===== src/rtl/morse_pattern_player.sv =====
// morse_pattern_player
//   Plays up to four Morse symbols (dot = 1 unit on, dash = 3 units on) from a
//   latched 4-bit pattern, MSB first. Symbols are separated by a 1-unit gap,
//   and the pattern ends with a 3-unit letter gap and a one-cycle done pulse.
// Ports:
//   clk      rising-edge clock
//   rst_n    asynchronous active-low reset
//   start    play request, honoured only while idle
//   pattern  symbol bits (1 = dash, 0 = dot), bit 3 is played first
//   len      number of symbols (0..7, values above 4 are treated as 4)
//   led      registered Morse output (1 = on)
//   busy     high while a pattern is playing (ON/GAP/LGAP)
//   done     one-cycle pulse when playback completes
//   sym_idx  index of the symbol playing or just played (0 = pattern[3])
module morse_pattern_player #(
  parameter int UNIT_TICKS = 12500000
) (
  input  logic       clk,
  input  logic       rst_n,
  input  logic       start,
  input  logic [3:0] pattern,
  input  logic [2:0] len,
  output logic       led,
  output logic       busy,
  output logic       done,
  output logic [1:0] sym_idx
);

  localparam int TW = (UNIT_TICKS > 1) ? $clog2(UNIT_TICKS) : 1;
  localparam logic [TW-1:0] TICK_MAX = TW'(UNIT_TICKS - 1);

  localparam logic [2:0] IDLE = 3'd0;
  localparam logic [2:0] ON   = 3'd1;
  localparam logic [2:0] GAP  = 3'd2;
  localparam logic [2:0] LGAP = 3'd3;
  localparam logic [2:0] DONE = 3'd4;

  logic [2:0]    state_r;
  logic [3:0]    pattern_r;
  logic [2:0]    len_r;
  logic [1:0]    sym_idx_r;
  logic [TW-1:0] tick_r;
  logic [1:0]    unit_r;   // remaining whole units after the current one
  logic          led_r;
  logic          busy_r;
  logic          done_r;

  logic [2:0] next_state_s;
  logic [1:0] next_units_s;
  logic       unit_end_s;
  logic       expire_s;
  logic       last_sym_s;
  logic [1:0] next_idx_s;
  logic       next_bit_s;
  logic       timed_s;

  // Timing and sequencing decode shared by the next-state logic.
  always_comb begin
    unit_end_s = (tick_r == TICK_MAX);
    expire_s   = unit_end_s && (unit_r == 2'd0);
    last_sym_s = ({1'b0, sym_idx_r} == (len_r - 3'd1));
    next_idx_s = sym_idx_r + 2'd1;
    // Bit of the symbol that follows the current gap.
    next_bit_s = pattern_r[2'd3 - next_idx_s];
    timed_s    = (state_r == ON) || (state_r == GAP) || (state_r == LGAP);
  end

  // Next-state logic; next_units_s is the unit count loaded on a state change.
  always_comb begin
    next_state_s = state_r;
    next_units_s = 2'd0;
    case (state_r)
      IDLE: begin
        if (start) begin
          if (len == 3'd0) begin
            next_state_s = DONE;
          end else begin
            next_state_s = ON;
            // First symbol comes straight from the input being latched.
            next_units_s = pattern[3] ? 2'd2 : 2'd0;
          end
        end else begin
          next_state_s = IDLE;
        end
      end
      ON: begin
        if (expire_s) begin
          if (last_sym_s) begin
            next_state_s = LGAP;
            next_units_s = 2'd2;
          end else begin
            next_state_s = GAP;
          end
        end else begin
          next_state_s = ON;
        end
      end
      GAP: begin
        if (expire_s) begin
          next_state_s = ON;
          next_units_s = next_bit_s ? 2'd2 : 2'd0;
        end else begin
          next_state_s = GAP;
        end
      end
      LGAP: begin
        if (expire_s) begin
          next_state_s = DONE;
        end else begin
          next_state_s = LGAP;
        end
      end
      DONE:    next_state_s = IDLE;
      default: next_state_s = IDLE;
    endcase
  end

  // State, latched pattern, symbol index and unit timing counters.
  always_ff @(posedge clk or negedge rst_n) begin
    if (!rst_n) begin
      state_r   <= IDLE;
      pattern_r <= 4'd0;
      len_r     <= 3'd0;
      sym_idx_r <= 2'd0;
      tick_r    <= '0;
      unit_r    <= 2'd0;
    end else begin
      state_r <= next_state_s;
      if ((state_r == IDLE) && start) begin
        pattern_r <= pattern;
        len_r     <= (len > 3'd4) ? 3'd4 : len;
        sym_idx_r <= 2'd0;
      end else if ((state_r == GAP) && expire_s) begin
        sym_idx_r <= next_idx_s;
      end
      // Counters restart on every state change so no error accumulates.
      if (next_state_s != state_r) begin
        tick_r <= '0;
        unit_r <= next_units_s;
      end else if (timed_s) begin
        if (unit_end_s) begin
          tick_r <= '0;
          unit_r <= unit_r - 2'd1;
        end else begin
          tick_r <= tick_r + 1'b1;
        end
      end else begin
        tick_r <= '0;
        unit_r <= 2'd0;
      end
    end
  end

  // Registered outputs decoded from the state being entered.
  always_ff @(posedge clk or negedge rst_n) begin
    if (!rst_n) begin
      led_r  <= 1'b0;
      busy_r <= 1'b0;
      done_r <= 1'b0;
    end else begin
      led_r  <= (next_state_s == ON);
      busy_r <= (next_state_s == ON) || (next_state_s == GAP) || (next_state_s == LGAP);
      done_r <= (next_state_s == DONE);
    end
  end

  assign led     = led_r;
  assign busy    = busy_r;
  assign done    = done_r;
  assign sym_idx = sym_idx_r;

endmodule


===== config.mk =====
export PLATFORM = asap7
export DESIGN_NAME = morse_pattern_player
export DESIGN_NICKNAME = d
export VERILOG_FILES = /design/src/rtl/morse_pattern_player.sv
export SDC_FILE = /design/constraint.sdc
export NUM_CORES = 1
export LEC_CHECK = 0
export BUFFER_PORTS_ARGS = -buffer_cell BUFx2_ASAP7_75t_R
export CAP_MARGIN = 30
export CORE_UTILIZATION = 60
export CORNER = WC
export DETAILED_ROUTE_END_ITERATION = 10
export MAX_ROUTING_LAYER = M5
export PLACE_DENSITY = 0.81
export SYNTH_ARGS = -nofsm -noshare
export SYNTH_HDL_FRONTEND = slang
export SYNTH_SLANG_ARGS = --single-unit

===== constraint.sdc =====
# times in ps, capacitances in fF
create_clock -name clk -period 684 [get_ports clk]
set_input_delay 136.8 -clock clk [delete_from_list [all_inputs] [get_ports clk]]
set_output_delay 136.8 -clock clk [all_outputs]
set_load 2 [all_outputs]

==> results of run 1 <==
metal layers:
layer	vias to the layer above	part of all wire (%)	routed length [um]	GRT usage (%)
M2	1144	37	176	16.9
M3	134	52	251	15.3
M4	15	8.6	41	2.06
M1	761	-	-	-
M5	0	2.1	10	1.80
M7	-	0	0	-
M6	0	0	0	-
state kept, by name, summed over array words and instances (netlist names):
signal and cells:
len_r 3, pattern_r 4, sym_idx 2, state_r 2, led 1, busy 1
tick_r 24, done 1, unit_r 2
worst max-delay path by stage:
stage / startpoint / end / cells past startpoint
2_1_floorplan: tick_r[0] / tick_r[13] / 8
3_3_place_gp: tick_r[0] / tick_r[13] / 6
3_5_place_dp: tick_r[0] / tick_r[13] / 6
4_1_cts: tick_r[0] / tick_r[13] / 6
5_1_grt: tick_r[0] / tick_r[13] / 6
6_report: tick_r[0] / tick_r[13] / 6
worst max-delay path, delay by kind of cell (launching register included):
family,cells,cell delay [ps]
XOR/XNOR,1,56
flip-flops,1,126
AND/OR/NAND/NOR,5,362
Yosys cell counts:
| cell | n |
|---|---|
| DFFASRHQNx1 | 40 |
| AND3x1 | 24 |
| INVx1 | 20 |
| NAND2x1 | 17 |
| AND2x2 | 11 |
| AO21x1 | 11 |
| OR3x1 | 9 |
| NOR2x1 | 7 |
| XOR2x2 | 7 |
| OAI21x1 | 6 |
| AND5x1 | 5 |
| BUFx2 | 5 |
| OR2x2 | 5 |
| OA21x2 | 4 |
| OR5x2 | 4 |
| AOI21x1 | 3 |
| OR4x2 | 3 |
| AND3x2 | 2 |
| BUFx6f | 2 |
| NOR3x1 | 2 |
| OA211x2 | 2 |
| OR2x4 | 2 |
| OR4x1 | 2 |
| OR5x1 | 2 |
| XNOR2x2 | 2 |
| AND4x1 | 1 |
| AO22x1 | 1 |
| AOI211x1 | 1 |
| AOI22x1 | 1 |
| TIEHIx1 | 1 |
| XNOR2x1 | 1 |
area by class of cell:
type	instances	area, um2
fillers	273	14.8
inverters	20	0.875
well taps	52	1.52
repair buffers	15	1.09
multi-input cells	135	13.9
flip-flops and latches	40	15.2
clock buffers	7	0.642
tie cells	40	1.75
metrics by stage:
stage               setup slack, ps  utilization (%)  hold WS, ps  power, mW
floorplan                       111                -         97.1      0.112
global placement                130             69.0          102      0.119
detailed placement              122             69.0          103      0.120
CTS                             113             70.3         77.9      0.147
global route                   99.4             70.3         74.1      0.152
finish                          112             70.3         79.6      0.147
placed cells by master, fill, tap and decap left out, drive strengths merged, types with 9 or more instances in the layout:
master / Yosys / layout
AND2: 11 / 11
AND3: 26 / 26
AO21: 11 / 11
BUF: 7 / 22
DFFASRHQN: 40 / 40
INV: 20 / 20
NAND2: 17 / 17
OR3: 9 / 9
TIEHI: 1 / 40
power by group through the flow:
stage               sequential (mW)  clock, mW  combinational, mW
global placement             0.0652          0             0.0536
floorplan                    0.0640          0             0.0480
global route                 0.0649     0.0293             0.0575
CTS                          0.0642     0.0281             0.0546
finish                       0.0642     0.0279             0.0546
detailed placement           0.0655          0             0.0544
kinds of logic after synthesis:
group	share of synthesized area, %
compound gates	10.1
other cells	0.143
buf+inv	5.00
simple gates	29.9
flops	49.5
xor+xnor	5.29
==> impl_metrics.ini, run 1 <==
[outcome]
status = complete, no violations

[power]
p_switching_mw = 0.0515
p_seq_share_pct = 43.8
p_leak_nw = 332
ir_drop_mv = 1.17
power_frac_comb_pct = 37.2
switching_share_pct = 35.1
clkPwrFrac_pct = 19.0
powerDensity_nw_per_um2 = 4200
p_int_mw = 0.0948

[placed_design]
hpwlAfterDp_um = 361
gp_congestion = 0.556
dp_cells = 302
port_buffers = 14
placed_area_um2 = 34.3

[logic_synthesis]
syn_area_um2 = 30.6
synthTopCellsByArea = DFFASRHQNx1, AND3x1, NAND2x1, XOR2x2, AND2x2
synth_cells = 203
yosysSeqAreaShare_pct = 49.5
synth_top_cell_area_share_pct = 49.5
synth_largest_area_cell = DFFASRHQNx1
syn_area_per_cell_um2 = 0.151
yosys_warnings = 1
synth_seq_cells = 40
synthDistinctLibCells = 31

[clock_tree]
post_cts_resized = 0
cts_sinks = 40
clkTransAtPathRegs_ps = 53
hold_buffers = 0
cts_buffer_depth = 2
cts_buffers = 5
clk-insertion-delay-late_ps = 78
htreeDepth = 2
cts_tree = done
cts_root_buf = BUFx2
postCtsSetupBuffers = 0

[timing]
worst_pin_slew_ps = 260
fmax_ghz = 1.75
fin_crit_sh_pct = 83.6
maxSlewViolCount = 0
tns_ps = 0
skew_ps = 7.86
rsz0062_at_grt = no
setup_violations = 0
hold_viol = 0
period_minus_slack_ps = 572
maxSlewHeadroom_pct = 18.9

[worst_setup_path]
cp_cell_sequence = OR5x1, OR4x1, OR4x2, OR3x1, XOR2x2, AND2x2
worstRegToRegCells = 6
endpoint_kind = flip-flop
r2r_slack_ps = 112
start_kind = flip-flop
path_max_fanout = 9
crit_type = reg2reg
crit_path_top_delay_cell = DFFASRHQNx1
timing.rr.start = tick_r[0]
rr_endpoint = tick_r[13]
arrival_ps = 624
worstPathRequired_ps = 736
critPathMaxStageDelay_ps = 126

[drt]
vias_per_cell = 6.65
first_iter_violations = 27
firstDrtPassIters = 3
drc = 0
wirelength_um = 479
routedWlPerCell_um = 1.55
vias = 2054
ant_nets = 0

[worst_hold_path]
worstHoldStart = pattern[0]
holdPathStages = 2
hp-class = in2reg
min_to = pattern_r[0]

[final_layout]
final_cell_area_um2 = 34.9
nets = 267
stdcell_count = 309
diodes = 0
drive_gt1_share_pct = 24.9
areaGrowthSynthToFinish_pct = 14.1

[die]
io-pin-count = 15
core.rowCount = 26
die_x_um = 9.14
initial_core_util_pct = 61.6
die_area_um2 = 83.6
coreArea_um2 = 49.7
die_y_um = 9.14

[flow_run]
maxCapViolCount = 0

[grt]
grt_max_degree = 41
grt_pass1_vias = 1873
grt_first_pass_wirelength_um = 821
track_usage_pct = 9.66
overflow = 0
No activity file was read; power rests on OpenSTA's default activity.
==> inputs of run 2 (changes only) <==
- clock period: 684 -> 530 ps (I/O delays scaled with it)
==> impl_metrics.ini, run 2 (synthesis results as in run 1) <==
[flow_run]
maxCapViolCount = 0

[timing]
fin_crit_sh_pct = 97.3
worst_pin_slew_ps = 258
fmax_ghz = 1.94
skew_ps = 7.92
hold_slack_ps = 47.8
fin_ws_ps = 14.4
tns_ps = 0
rsz0062_at_grt = no
maxSlewHeadroom_pct = 19.4
setup_violations = 0
maxSlewViolCount = 0
hold_viol = 0
period_minus_slack_ps = 516

[worst_setup_path]
r2r_slack_ps = 14
crit_type = reg2reg
start_kind = flip-flop
cp_cell_sequence = OR5x1, OR4x1, OR4x2, OR3x1, OAI21x1, AND3x2
timing.rr.start = tick_r[4]
endpoint_kind = flip-flop
worstPathRequired_ps = 581
crit_path_top_delay_cell = DFFASRHQNx1
worstRegToRegCells = 6
arrival_ps = 567
rr_endpoint = tick_r[23]
crit_start = tick_r[4]
path_max_fanout = 6
critPathMaxStageDelay_ps = 106
cp-endpoint = tick_r[23]

[worst_hold_path]
hp-class = in2reg
worstHoldStart = pattern[1]

[drt]
wl_m3_um = 249
drc = 0
routedWlPerCell_um = 1.48
first_iter_violations = 48
wirelength_um = 484
firstDrtPassIters = 3
vias = 2009
wl_m2_um = 182
vias_per_cell = 6.13
ant_nets = 0
wl_m4_um = 37

[placed_design]
gp_congestion = 0.565
port_buffers = 14
placed_area_um2 = 35.6
pre_cts_ws_ps = 22.6
dp_cells = 320
hpwlAfterDp_um = 372

[power]
power_frac_comb_pct = 39.3
power.total_mw = 0.192
powerDensity_nw_per_um2 = 5290
p_switching_mw = 0.0666
p_seq_share_pct = 41.9
p_int_mw = 0.125
ir_drop_mv = 1.49
switching_share_pct = 34.7
p_leak_nw = 360
clkPwrFrac_pct = 18.8

[final_layout]
final_cell_area_um2 = 36.3
diodes = 0
drive_gt1_share_pct = 30.1
stdcell_count = 328
reg_top3 = tick_r: 24 flops, pattern_r: 4 flops, len_r: 3 flops
largest_reg_flops = 24
final_cell_mix = DFFASRHQNx1, TIEHIx1, BUFx2, AND3x1, INVx1
areaGrowthSynthToFinish_pct = 18.5
nets = 285
final_util_pct = 73.0
largest-register = tick_r

[grt]
grt_first_pass_wirelength_um = 832
grt_pass1_vias = 1922
track_usage_pct = 9.79
overflow = 0
grt_max_degree = 41

[outcome]
status = complete, no violations

[die]
die_x_um = 9.14
initial_core_util_pct = 61.6
core.rowCount = 26
die_y_um = 9.14
coreArea_um2 = 49.7
die_area_um2 = 83.6
io-pin-count = 15

[clock_tree]
hold_buffers = 0
post_cts_resized = 0
htreeDepth = 2
cts_buffer_depth = 2
cts_root_buf = BUFx2
cts_sinks = 40
clkTransAtPathRegs_ps = 52
clk-insertion-delay-late_ps = 79
postCtsSetupBuffers = 0
cts_buffers = 5
cts_tree = done
-- run 2: cell count changes in the layout (fill, tap and decap cells not counted) --
cell	change
BUFx10	-1
BUFx2	+19
BUFx8	+1
-- run 2: worst max-delay path: cells and delay by family, from the launching register on --
family           cells  cell delay, ps
AO/OA/AOI/OAI        1              24
flip-flops           1             106
AND/OR/NAND/NOR      5             357
-- run 2: worst min path at each step --
stage                         to  slack [ps]  cells after the start
CTS                 pattern_r[1]          46                      2
detailed placement     tick_r[4]         101                      2
floorplan                   busy          78                      0
global route        pattern_r[0]          40                      2
finish              pattern_r[1]          48                      2
global placement       tick_r[4]         101                      2
-- run 2: layout make-up --
| type | count | area [um2] |
|---|---|---|
| Clock buffer | 8 | 0.685 |
| Fill cell | 265 | 13.4 |
| Inverter | 20 | 0.875 |
| Multi-Input combinational cell | 135 | 13.9 |
| Sequential cell | 40 | 15.2 |
| Tap cell | 52 | 1.52 |
| Tie cell | 40 | 1.75 |
| Timing Repair Buffer | 33 | 2.41 |
-- run 2: power by group through the flow --
stage                     clock network, mW  registers (mW)  logic, mW
final                                0.0360          0.0805     0.0753
after global routing                 0.0384          0.0814     0.0798
after CTS                            0.0368          0.0807     0.0754
after detailed placement                  0          0.0824     0.0752
after global placement                    0          0.0823     0.0739
after floorplan                           0          0.0826     0.0619
-- run 2: metal layers --
| metal | share of wire (%) | GRT usage (%) |
|---|---|---|
| M2 | 38 | 16.8 |
| M3 | 51 | 15.5 |
| M4 | 7.6 | 1.96 |
| M5 | 2.9 | 2.35 |
| M6 | 0 | - |
| M7 | 0 | - |
==> inputs of run 3 (changes only) <==
- ABC_AREA: default -> 1
- CORE_UTILIZATION: 60 -> 61
- PLACE_DENSITY: 0.81 -> 0.82
==> impl_metrics.ini, run 3 <==
[grt]
overflow = 0
grt_first_pass_wirelength_um = 972
grt_max_degree = 41
grt_pass1_vias = 2199
track_usage_pct = 10.1

[clock_tree]
postCtsSetupBuffers = 0
hold_buffers = 0
cts_root_buf = BUFx2
post_cts_resized = 0
cts_buffer_depth = 2
clkTransAtPathRegs_ps = 58
htreeDepth = 2
clk-insertion-delay-late_ps = 81
cts_buffers = 5
cts_sinks = 40
cts_tree = done

[worst_setup_path]
arrival_ps = 500
crit_path_top_delay_cell = DFFASRHQNx1
path_max_fanout = 8
r2r_slack_ps = 80
endpoint_kind = flip-flop
rr_endpoint = tick_r[19]
worstPathRequired_ps = 580
cp_cell_sequence = NOR2x2, NAND2x2, INVx2, NAND3x2, NOR2x2, NOR2x2, BUFx3, OAI21x1, AOI21x1
cp_common_cell = NOR2x2
start_kind = flip-flop
timing.rr.start = tick_r[0]
crit_type = reg2reg
critPathMaxStageDelay_ps = 124
worstRegToRegCells = 9

[drt]
routedWlPerCell_um = 1.50
first_iter_violations = 64
wl_m2_um = 222
vias = 2345
wirelength_um = 576
drc = 0
wl_m3_um = 300
vias_per_cell = 6.09
ant_nets = 0
firstDrtPassIters = 3
wl_m4_um = 39
top_layer = M5

[timing]
fmax_ghz = 2.22
hold_viol = 0
skew_ps = 8.97
setup_violations = 0
maxSlewViolCount = 0
maxSlewHeadroom_pct = 16.5
tns_ps = 0
rsz0062_at_grt = no
worst_pin_slew_ps = 267
fin_ws_ps = 80.0
hold_slack_ps = 44.6
period_minus_slack_ps = 450
fin_crit_sh_pct = 84.9

[placed_design]
dp_cells = 377
hpwlAfterDp_um = 463
pre_cts_ws_ps = 87.7
port_buffers = 14
gp_congestion = 0.595
placed_area_um2 = 40.6

[die]
die_y_um = 9.72
die_area_um2 = 94.5
io-pin-count = 15
die_x_um = 9.72
core.rowCount = 28
coreArea_um2 = 58.0
initial_core_util_pct = 62.7

[power]
power.total_mw = 0.218
clkPwrFrac_pct = 17.7
p_seq_share_pct = 38.4
power_frac_comb_pct = 43.9
switching_share_pct = 39.7
p_leak_nw = 409
powerDensity_nw_per_um2 = 5270
p_int_mw = 0.131
p_switching_mw = 0.0865
ir_drop_mv = 1.47

[final_layout]
reg_top3 = tick_r: 24 flops, pattern_r: 4 flops, len_r: 3 flops
diodes = 0
final_util_pct = 71.3
largest_reg_flops = 24
areaGrowthSynthToFinish_pct = 13.8
stdcell_count = 385
multi_input_area_um2 = 18.7
regArea_um2 = 15.2
largest-register = tick_r
nets = 338
fillerInstances = 313
final_cell_area_um2 = 41.3
drive_gt1_share_pct = 24.3
final_cell_mix = INVx1, DFFASRHQNx1, TIEHIx1, NOR2x1, NAND2x1

[logic_synthesis]
async_flop_share_pct = 100
synthDistinctLibCells = 33
synthFlopType = DFFASRHQNx1
yosysSeqAreaShare_pct = 41.7
syn_area_per_cell_um2 = 0.136
yosys_warnings = 1
synth_cells = 268
synthTopCellsByCount = DFFASRHQNx1, INVx1, NOR2x1
synth_largest_area_cell = DFFASRHQNx1
synth_top_cell_area_share_pct = 41.7
syn_area_um2 = 36.3
synthTopCellsByArea = DFFASRHQNx1, NOR2x1, NAND2x1, INVx1, AO21x1
synth_seq_cells = 40

[flow_run]
maxCapViolCount = 0

[worst_hold_path]
hp-class = in2reg
holdPathStages = 2
worstHoldStart = pattern[0]
min_to = pattern_r[0]

[outcome]
status = complete, no violations
[run 3: power groups by stage]
stage	clock (mW)	sequential, mW	combinational [mW]
5_1_grt	0.0406	0.0846	0.101
4_1_cts	0.0391	0.0836	0.0959
3_3_place_gp	0	0.0853	0.0942
6_report	0.0385	0.0838	0.0958
3_5_place_dp	0	0.0852	0.0957
2_1_floorplan	0	0.0836	0.0854
[run 3: how the worst max path moves through the flow]
stage                from          to  slack, ps  depth (start not counted)
6_report        tick_r[0]  tick_r[19]         80                          9
5_1_grt         tick_r[0]  tick_r[19]         60                          9
4_1_cts         tick_r[0]  tick_r[19]         79                          9
3_5_place_dp   tick_r[19]  tick_r[19]         88                          8
3_3_place_gp    tick_r[0]  tick_r[19]         93                          9
2_1_floorplan   tick_r[0]  tick_r[16]        120                          8
[run 3: cell families (layout without fill, tap and decap cells)]
logic type	Yosys count	in the layout	share of synthesized area [%]
buffers and inverters	50	72	6.82
other	1	40	0.120
DFF	40	40	41.7
and+or+nand+nor	131	131	37.2
AOI/OAI and AO/OA	41	41	11.9
xor gates and xnor gates	5	5	2.25
[run 3: worst max-delay path: cells and delay by family (launching register included)]
family,cells,cell delay (ps)
AND/OR/NAND/NOR,5,168
flip-flops,1,124
buffers and inverters,2,77
AO/OA/AOI/OAI,2,47
[run 3: area by class of cell]
type	instances	share of cell area (%)
Tap cell	56	3.95
Tie cell	40	4.23
Multi-Input combinational cell	177	45.1
Clock inverter	1	0.176
Sequential cell	40	36.7
Timing Repair Buffer	16	2.86
Inverter	48	5.43
Clock buffer	7	1.55
[run 3: metal layers]
metal / vias up / global-route usage, %
M1: 920 / -
M2: 1323 / 17.6
M3: 86 / 16.1
M4: 16 / 1.64
M5: 0 / 2.15
M6: 0 / -
M7: - / -
